<file path="config.mk">
export PLATFORM = asap7
export DESIGN_NAME = bsg_link_downstream_arbiter
export DESIGN_NICKNAME = d
export VERILOG_FILES = /design/src/rtl/bsg_link_downstream_arbiter.sv
export SDC_FILE = /design/constraint.sdc
export NUM_CORES = 1
export LEC_CHECK = 0
export BUFFER_PORTS_ARGS = -buffer_cell BUFx2_ASAP7_75t_R
export CAP_MARGIN = 10
export CORE_ASPECT_RATIO = 0.8
export CORE_MARGIN = 1
export CORE_UTILIZATION = 47
export CORNER = BC
export DETAILED_ROUTE_END_ITERATION = 7
export GPL_TIMING_DRIVEN = 0
export PLACE_DENSITY_LB_ADDON = 0.12
export SLEW_MARGIN = 20
export SYNTH_ARGS = -nofsm -noshare
export SYNTH_HDL_FRONTEND = slang
export SYNTH_SLANG_ARGS = --single-unit
</file>
<file path="constraint.sdc">
# times in ps, capacitances in fF
create_clock -name clk_i -period 370 [get_ports clk_i]
set_input_delay 74 -clock clk_i [delete_from_list [all_inputs] [get_ports clk_i]]
set_output_delay 74 -clock clk_i [all_outputs]
set_load 0.5 [all_outputs]
</file>
<file path="src/rtl/bsg_link_downstream_arbiter.sv">
// Packet-aware round-robin merge of downstream link channels onto one valid/yumi consumer port.
// Optional stall watchdog: define BSG_LINK_DOWNSTREAM_ARBITER_WATCHDOG_EN.
module bsg_link_downstream_arbiter #(
  parameter int channel_width_p   = 16,
  parameter int num_channels_p    = 4,
  parameter int len_width_p       = 4,
  parameter int len_offset_p      = 0,
  parameter int watchdog_cycles_p = 255,
  localparam int id_width_lp = (num_channels_p > 1) ? $clog2(num_channels_p) : 1
) (
  input  logic                                      clk_i,
  input  logic                                      reset_i,
  input  logic [num_channels_p-1:0]                 valid_i,
  input  logic [num_channels_p*channel_width_p-1:0] data_i,
  output logic [num_channels_p-1:0]                 yumi_o,
  output logic                                      valid_o,
  output logic [channel_width_p-1:0]                data_o,
  output logic [id_width_lp-1:0]                    grant_id_o,
  input  logic                                      yumi_i,
  output logic                                      error_o
);

  if (num_channels_p < 2) begin : g_bad_channels
    $error("num_channels_p must be at least 2");
  end
  if (len_offset_p + len_width_p > channel_width_p) begin : g_bad_len_field
    $error("length field does not fit inside a flit");
  end
  if (watchdog_cycles_p < 1) begin : g_bad_watchdog
    $error("watchdog_cycles_p must be at least 1");
  end

  typedef enum logic {
    e_idle  = 1'b0,
    e_burst = 1'b1
  } state_e;

  // Handshake: a flit moves when valid_o && yumi_i in the same cycle; yumi_o
  // is the consumer's yumi_i steered back to the channel currently shown.
  state_e                     state_r;
  logic [id_width_lp-1:0]     rr_ptr_r;
  logic [id_width_lp-1:0]     grant_r;
  logic [len_width_p-1:0]     cnt_r;

  logic [channel_width_p-1:0] chan_data [num_channels_p];
  logic [id_width_lp-1:0]     sel;
  logic [id_width_lp-1:0]     cur_id;
  logic [id_width_lp-1:0]     next_ptr;
  logic [channel_width_p-1:0] cur_data;
  logic [len_width_p-1:0]     hdr_len;
  logic                       cur_valid;
  logic                       accept;

  for (genvar i = 0; i < num_channels_p; i++) begin : g_unpack
    assign chan_data[i] = data_i[i*channel_width_p +: channel_width_p];
  end

  // First valid channel at or after rr_ptr_r, wrapping.
  always_comb begin
    logic                   found;
    logic [id_width_lp-1:0] cand;
    sel   = rr_ptr_r;
    found = 1'b0;
    cand  = '0;
    for (int i = 0; i < num_channels_p; i++) begin
      cand = id_width_lp'((int'(rr_ptr_r) + i) % num_channels_p);
      if (!found && valid_i[cand]) begin
        sel   = cand;
        found = 1'b1;
      end
    end
  end

  assign cur_id    = (state_r == e_burst) ? grant_r : sel;
  assign cur_valid = (state_r == e_burst) ? valid_i[grant_r] : (|valid_i);
  assign cur_data  = chan_data[cur_id];
  assign hdr_len   = cur_data[len_offset_p +: len_width_p];
  assign next_ptr  = (cur_id == id_width_lp'(num_channels_p - 1)) ? '0 : cur_id + 1'b1;
  assign accept    = yumi_i & ~reset_i;

  assign valid_o    = cur_valid & ~reset_i;
  assign data_o     = cur_data;
  assign grant_id_o = cur_id;
  assign yumi_o     = accept ? (num_channels_p'(1) << cur_id) : '0;

  always_ff @(posedge clk_i) begin
    if (reset_i) begin
      state_r  <= e_idle;
      rr_ptr_r <= '0;
      grant_r  <= '0;
      cnt_r    <= '0;
    end else if (accept) begin
      case (state_r)
        e_idle: begin
          if (hdr_len == '0) begin
            rr_ptr_r <= next_ptr;
          end else begin
            state_r <= e_burst;
            grant_r <= sel;
            cnt_r   <= hdr_len;
          end
        end
        e_burst: begin
          cnt_r <= cnt_r - 1'b1;
          if (cnt_r == len_width_p'(1)) begin
            state_r  <= e_idle;
            rr_ptr_r <= next_ptr;
          end
        end
        default: state_r <= e_idle;
      endcase
    end
  end

`ifdef BSG_LINK_DOWNSTREAM_ARBITER_WATCHDOG_EN
  localparam int wd_width_lp = $clog2(watchdog_cycles_p + 1);
  localparam logic [wd_width_lp-1:0] wd_limit_lp = wd_width_lp'(watchdog_cycles_p);

  logic [wd_width_lp-1:0] stall_r;
  logic                   error_r;
  logic                   stalled;

  assign stalled = (state_r == e_burst) && !valid_i[grant_r];

  // Saturating count of consecutive starved burst cycles; error stays set until reset.
  always_ff @(posedge clk_i) begin
    if (reset_i) begin
      stall_r <= '0;
      error_r <= 1'b0;
    end else if (!stalled) begin
      stall_r <= '0;
    end else if (stall_r != wd_limit_lp) begin
      stall_r <= stall_r + 1'b1;
      if (stall_r + 1'b1 == wd_limit_lp) error_r <= 1'b1;
    end
  end

  assign error_o = error_r;
`else
  assign error_o = 1'b0;
`endif

  always_ff @(posedge clk_i) begin
    if (!reset_i) begin
      assert (!(yumi_i && !valid_o))
        else $error("yumi_i asserted while valid_o is low");
    end
  end

endmodule
</file>
; After elaboration in Yosys (flattened, before gate mapping)
; Cells that the tools add are included.
[totals]
register_bits = 9
input_bits = 71
out_inout_bits = 24
word_cells = 69
[op_classes]
n_addsub = 5
n_lt_le_gt_ge = 6
n_eq_ne = 5
shifts = 1
n_mux = 31
bitwise_logic = 6
n_reduce_logical = 11
[ops]
columns = cell, n
row1 = $bmux W16 S2, 1
row2 = $mux W16, 2
row3 = $lt A2 B3 Y1 const B, 5
row4 = $mux W2, 7
row5 = $mux W1, 11
row6 = $bmux W1 S2, 5
row7 = $mux W4, 2
row8 = $pmux W4 S2, 1
row9 = $reduce_and A3 Y1, 2
row10 = $add A2 B1 Y2 const B, 2
row11 = $add A2 B2 Y2 const B, 2
row12 = $eq A4 B1 Y1 const B, 1
row13 = $logic_not A4 Y1, 1
row14 = $ne A2 B2 Y1 const B, 2
row15 = $pmux W2 S2, 1
row16 = $reduce_or A4 Y1, 1
row17 = $shl A1 B2 Y4 const A, 1
row18 = $sub A4 B1 Y4 const B, 1
row19 = $ge A3 B3 Y1 const B, 1
row20 = $logic_and A1 B1 Y1, 3
row21 = $logic_not A1 Y1, 3
row22 = $not A1 Y1, 3
row23 = $not A2 Y3, 1
row24 = $and A1 B1 Y1, 2
row25 = 4 further kinds, 4

; Longest topological paths before layout
; Gate-level depths: netlist of the first run.
[depth]
depth_word = 20
depth_mapped = 12
ltp_nobuf = 8

; Worst setup path before layout of the first run
; No wires, ideal clock.
[synth_timing]
kind = input-to-output
startpoint = input port valid_i[2]
endpoint = output port data_o[10]
arrival_time_ps = 262.6
required_time_ps = 296.0
slack_ps = 33.4
stages = 9
n_path_buf = 2
cell_sequence = OR2x2 > AO221x1 > AO221x2 > BUFx6f > AND2x2 > INVx1 > BUFx2 > AO221x1 > OA21x2
[synth_via]
elab_chain_cells = 17
word_cells_on_any_way = 25
classes_between = mux (18) / bitwise (1) / reduce/logical (6)
[synth_lines]
columns = element, line_no
row1 = "start, declared", 13  ; input logic [num_channels_p-1:0] valid_i,
row2 = $bmux W1 S2, 67  ; if (!found && valid_i[cand]) begin
row3 = $mux W1 (implied by the code), 67
row4 = $mux W1, 67
row5 = $logic_not A1 Y1, 67
row6 = $logic_and A1 B1 Y1, 67
row7 = $mux W1, 67
row8 = $logic_not A1 Y1, 67
row9 = $logic_and A1 B1 Y1, 67
row10 = $mux W1, 67
row11 = $logic_not A1 Y1, 67
row12 = $logic_and A1 B1 Y1, 67
row13 = $mux W2 (*), 67
row14 = $mux W2 (*), 74  ; assign cur_id = (state_r == e_burst) ? grant_r : sel;
row15 = $not A2 Y3 (implied by the code) (*), 76  ; assign cur_data = chan_data[cur_id];
row16 = $bmux W16 S2 (*), 76
row17 = $mux W16 (implied by the code) (*) (2 in a row), 76
row18 = "end, declared", 17  ; output logic [channel_width_p-1:0] data_o,
; Mark *: on every way between the ends. The rest lies on a longest branch, timed or not. The select of a mux whose other input is x is not followed.

; Worst setup path in the final report of the first run
[layout_timing]
startpoint = input port valid_i[0]
endpoint = output port data_o[7]
; The elaborated chain is that of the path after synthesis.

==> flow_summary.ini, run 1 <==
[status]
status = finished clean

[drt]
antenna_left = 0
via_per_inst = 7.00
via_count = 2449
wire_per_inst_um = 1.82
drc = 0
wl_um = 637
drtIter0Drc = 49
first_pass_iters = 3

[synthesis]
synthCells = 210
syn_area_um2 = 22.8
synth_area_per_cell_um2 = 0.108
ys_seq_area_share_pct = 11.5
ys_seq_elements = 9
synth_warnings = 1
netlist-cell-type-count = 32
synth_nets = 281

[finish]
instances_no_fill = 350
area_growth_pct = 37.2
final_common_cell = BUFx2
layout-drive-gt1-share_pct = 55.6
nNetsFinal = 378
final_area_um2 = 31.2
final_cell_mix = 109 x BUFx2, 34 x AND3x1, 26 x AO21x1, 26 x OA21x2, 15 x AO221x1
insertedDiodeCount = 0
fill_cells = 307
final_core_util_pct = 68.1

[power]
ir_drop_uv = 2700
pwr_density_cell_nw_per_um2 = 8420
p_leak_nw = 19.9
finalPower_mw = 0.263

[placed_design]
dp_hpwl_um = 518
placed_area_um2 = 30.8
place_inst = 346
gp_congestion = 0.527
portBuffers = 92

[timing]
final_hold_viol_count = 0
final_max_slew_viol_count = 0
fin_worst_skew_ps = 1.56
finalCritPeriodShare_pct = 97.4
worst_pin_slew_ps = 83.3
rsz0062_at_grt = no
period_needed_ps = 360
fmax_mhz = 2770
setup_viol = 0
relSlewSlack_pct = 74.0
tns_ps = 0

[flow_run]
maxCapViolations = 0

[worst_setup_path]
worst_setup_path_start_kind = input port
worstPathArrival_ps = 286
endpoint_kind = output pin
worstPathRequired_ps = 296
cp_max_fo = 10
crit_type = input port to output pin

[cts]
cts_root_buf = BUFx2
htree_levels = 1
clkLatencyLatePin_ps = 28
cts_buffer_depth = 2
clk_pin_slew_ps = 12
tritoncts = built
cts_hold_buf = 0
cts_buffers = 3
cts.sinks = 9

[die]
pin_count = 95
dieArea_um2 = 80.5
die_width_um = 9.78
rows = 22
die_h_um = 8.23
start_util_pct = 49.7
core-area_um2 = 45.9

[global_routing]
gr-usage-all-layers_pct = 9.31
grt_max_degree = 11
grt.overflow.total = 0
grt_pass1_wl_um = 979
grt_pass1_vias = 2193

[hold_path]
hp-class = flop to flop
==> worst max-delay path, stage by stage <==
cell and delay [ps]:
BUFx2 17, OR2x2 21, AO221x1 24, AO221x2 33, BUFx6f 19, AND2x4 17
INVx4 10, BUFx6f 16, AO221x1 22, OA21x2 17, BUFx2 12
==> cells by family after synthesis <==
logic type | count (synthesis) | synth area share (%)
AOI/OAI and AO/OA | 94 | 47.1
xor gates and xnor gates | 2 | 1.41
buffers and inverters | 31 | 11.0
DFF | 9 | 11.5
other | 1 | 0.192
and+or+nand+nor | 73 | 28.7
==> repair_timing <==
action,CTS,global route
setup buffers,0,0
gates resized for setup,3,5
setup endpoints to repair,12,6
hold endpoints to repair,0,0
==> cell usage after synthesis (all sizes together) <==
master / instances / area [um2]
AO21: 26 / 2.27
INV: 8 / 0.365
XNOR2: 2 / 0.321
AOI21: 4 / 0.467
AO22: 3 / 0.394
OR5: 1 / 0.117
AO33: 1 / 0.146
OR2: 3 / 0.262
BUF: 23 / 2.14
AO32: 4 / 0.467
OR3: 1 / 0.102
AND3: 34 / 2.97
AO221: 16 / 2.35
DFFHQN: 9 / 2.62
OR4: 2 / 0.204
NAND2: 11 / 0.962
AOI221: 1 / 0.204
TIELO: 1 / 0.0437
OA211: 1 / 0.117
AOI22: 1 / 0.146
OAI21: 5 / 0.583
AOI211: 2 / 0.350
AND2: 9 / 0.787
AND4: 2 / 0.204
NOR2: 10 / 0.933
OA21: 26 / 2.65
OA22: 4 / 0.583
==> final cells by class <==
class | instances | area (um2) | area share (%)
Timing Repair Buffer | 92 | 6.71 | 21.5
Buffer | 23 | 2.23 | 7.14
Tap cell | 44 | 1.28 | 4.11
Multi-Input combinational cell | 169 | 17.7 | 56.5
Clock buffer | 4 | 0.292 | 0.933
Tie cell | 1 | 0.0437 | 0.140
Sequential cell | 9 | 2.62 | 8.40
Inverter | 8 | 0.408 | 1.31
==> registers in the layout, summed over array words and instances (netlist names) <==
| register | cells |
|---|---|
| rr_ptr_r | 2 |
| grant_r | 2 |
| cnt_r | 4 |
| state_r | 1 |
==> power by group <==
group / internal, mW / switching (mW) / total [mW]
Sequential: 0.0429 / 0.00411 / 0.0470
Clock: 0.0143 / 0.0125 / 0.0268
Combinational: 0.110 / 0.0794 / 0.189
Total: 0.167 / 0.0960 / 0.263
==> per-stage QoR <==
stage,hold WS [ps],setup slack [ps]
detailed placement,50.2,-17.9
global placement,50.3,-17.4
CTS,50.8,0.420
finish,50.8,9.52
global route,52.9,5.73
floorplan,47.6,33.4
==> path summary, 6_finish.rpt <==
path               from          to  slack, ps  cells past startpoint
max          valid_i[0]   data_o[7]         10                     11
min          grant_r[1]  grant_r[1]         51                      1
max reg2reg     state_r    cnt_r[0]         78                     11
min reg2reg  grant_r[1]  grant_r[1]         51                      1
==> metal layers <==
metal	GRT usage (%)	up-vias	wire (um)
M3	14.0	187	244
M1	-	984	-
M4	3.28	57	77
M5	5.36	0	58
M7	0	-	0
M2	23.5	1221	256
M6	0	0	0
Power figures use the tool's default switching activity.
==> inputs of run 2 (changes only) <==
Settings changed: CAP_MARGIN 10 to 20, PLACE_DENSITY from default to 0.92, PLACE_DENSITY_LB_ADDON 0.12 to default, SKIP_LAST_GASP from default to 1.
==> run 2 against run 1 <==
Fmax shrank 1.4%. First-iteration DRC count up 110%. Non-clock buffer count stayed put. Hold slack improved by 2.2 ps. Final cell count unchanged. Utilization is 0.16 points lower. Power increased by 0.21%. Clock power increased by 5%. Sequential share of layout area hardly changed. Die area unchanged. Final area fell by 0.23%.
==> flow_summary.ini, run 2 (synthesis results as in run 1) <==
[global_routing]
grt_pass1_wl_um = 1060
busiest_layer = M2
use_m2_pct = 22.7
grt_util_m4_pct = 3.68
gr-usage-all-layers_pct = 10.0
grt.overflow.total = 0
grt_max_degree = 11
m3_usage_pct = 18.8
grt_pass1_vias = 2289

[finish]
final_common_cell = BUFx2
top_regs = cnt_r: 4 flops, grant_r: 2 flops, rr_ptr_r: 2 flops
insertedDiodeCount = 0
layout-drive-gt1-share_pct = 55.6
top_register = cnt_r
final_core_util_pct = 68.0
fill_cells = 261
area_growth_pct = 36.9
final_cell_mix = 109 x BUFx2, 34 x AND3x1, 26 x AO21x1, 26 x OA21x2, 15 x AO221x1
nNetsFinal = 378
largest_reg_flops = 4

[worst_setup_path]
cpMaxStageDelayCell = AO221x2
critPathMostFrequentCell = BUFx2
r2r_end = cnt_r[0]
worstPathArrival_ps = 292
worstPathRequired_ps = 296
critPathMaxStageDelay_ps = 33
crit_type = input port to output pin
ff2ff_path_depth = 11
cp_max_fo = 10
r2r_setup_slack_ps = 79
endpoint_kind = output pin
worst_setup_path_start_kind = input port
startpoint = valid_i[0]
crit_path_cell_trace = BUFx2, OR2x2, AO221x1, AO221x2, BUFx6f, AND2x2, INVx3, BUFx3, AO21x1, OA21x2, BUFx2
r2r-start = state_r

[die]
pin_count = 95
core-area_um2 = 45.9
start_util_pct = 49.7
die_h_um = 8.23
rows = 22
die_width_um = 9.78
dieArea_um2 = 80.5

[placed_design]
portBuffers = 92
dp_worst_setup_slack_ps = -15.4
gp_congestion = 0.502
dp_hpwl_um = 558

[timing]
final_max_slew_viol_count = 0
finalCritPeriodShare_pct = 98.8
fmax_mhz = 2740
relSlewSlack_pct = 74.1
fin_worst_skew_ps = 1.49
final_hold_viol_count = 0
tns_ps = 0
layout_setup_ws_ps = 4.48
worst_pin_slew_ps = 83.0
period_needed_ps = 366
setup_viol = 0
rsz0062_at_grt = yes

[hold_path]
hold_start = grant_r[1]
min_path_cells = 1
hp-class = flop to flop
hold_path_end = grant_r[1]

[cts]
cts.sinks = 9
htree_levels = 1
tritoncts = built
cts_setup_buffers = 0
cts_buffer_depth = 2
cts_buffers = 3
cts_root_buf = BUFx2
clkLatencyLatePin_ps = 29
clk_pin_slew_ps = 13

[flow_run]
maxCapViolations = 0

[drt]
wire_per_inst_um = 1.93
drtIter0Drc = 105
first_pass_iters = 4
wl_um = 675
drc = 0
antenna_left = 0
via_count = 2515
via_per_inst = 7.19

[power]
ir_drop_uv = 2240
p_leak_nw = 19.8
pwr_density_cell_nw_per_um2 = 8460

[status]
status = finished clean
## run 2: changes by cell type in the layout (fill, tap and decap cells not counted)
cell	delta
INVx3	+1
AND2x2	+1
INVx4	-1
AND2x4	-1
## run 2: per-stage QoR
stage | cells | instance area (um2) | total power, mW | hold WS, ps
final | 350 | 31.2 | 0.264 | 53.0
after detailed placement | 346 | 30.8 | 0.234 | 51.9
after floorplan | 210 | 22.8 | 0.184 | 47.6
after CTS | 350 | 31.1 | 0.262 | 52.2
after global routing | 350 | 31.2 | 0.272 | 54.3
after global placement | 346 | 30.8 | 0.232 | 51.1
## run 2: area by class of cell
cell class                 instances  area [um2]  share of cell area, %
multi-input combinational        169        17.6                   56.5
timing repair buffer              92        6.71                   21.5
sequential                         9        2.62                   8.42
buffer                            23        2.23                   7.16
tap                               44        1.28                   4.12
inverter                           8       0.394                   1.26
clock buffer                       4       0.292                  0.935
tie                                1      0.0437                  0.140
## run 2: how the worst max path moves through the flow
stage,to,slack (ps),depth (start not counted)
floorplan,data_o[10],33,9
global placement,data_o[7],-14,11
detailed placement,data_o[7],-15,11
CTS,data_o[6],0.1,11
global route,data_o[6],-0.2,11
finish,data_o[6],4,11
## run 2: repair_timing
item,in CTS,in global routing
hold buffers,0,0
resized for setup,2,4
endpoints found under the setup margin,13,9
## run 2: worst max-delay path, delay by kind of cell
kind	cells	cell delay, ps
AO/OA/AOI/OAI	4	89
buffers and inverters	5	83
AND/OR/NAND/NOR	2	41
## run 2: routing by layer
metal | vias to the layer above | wire [um]
M7 | - | 0
M6 | 0 | 0
M5 | 0 | 51
M4 | 46 | 96
M3 | 224 | 295
M2 | 1261 | 231
M1 | 984 | -
## run 2: power breakdown
group	switching [mW]	leakage, nW	internal, mW
clock network	0.0138	0.174	0.0143
logic	0.0788	18.2	0.109
registers	0.00450	1.46	0.0429
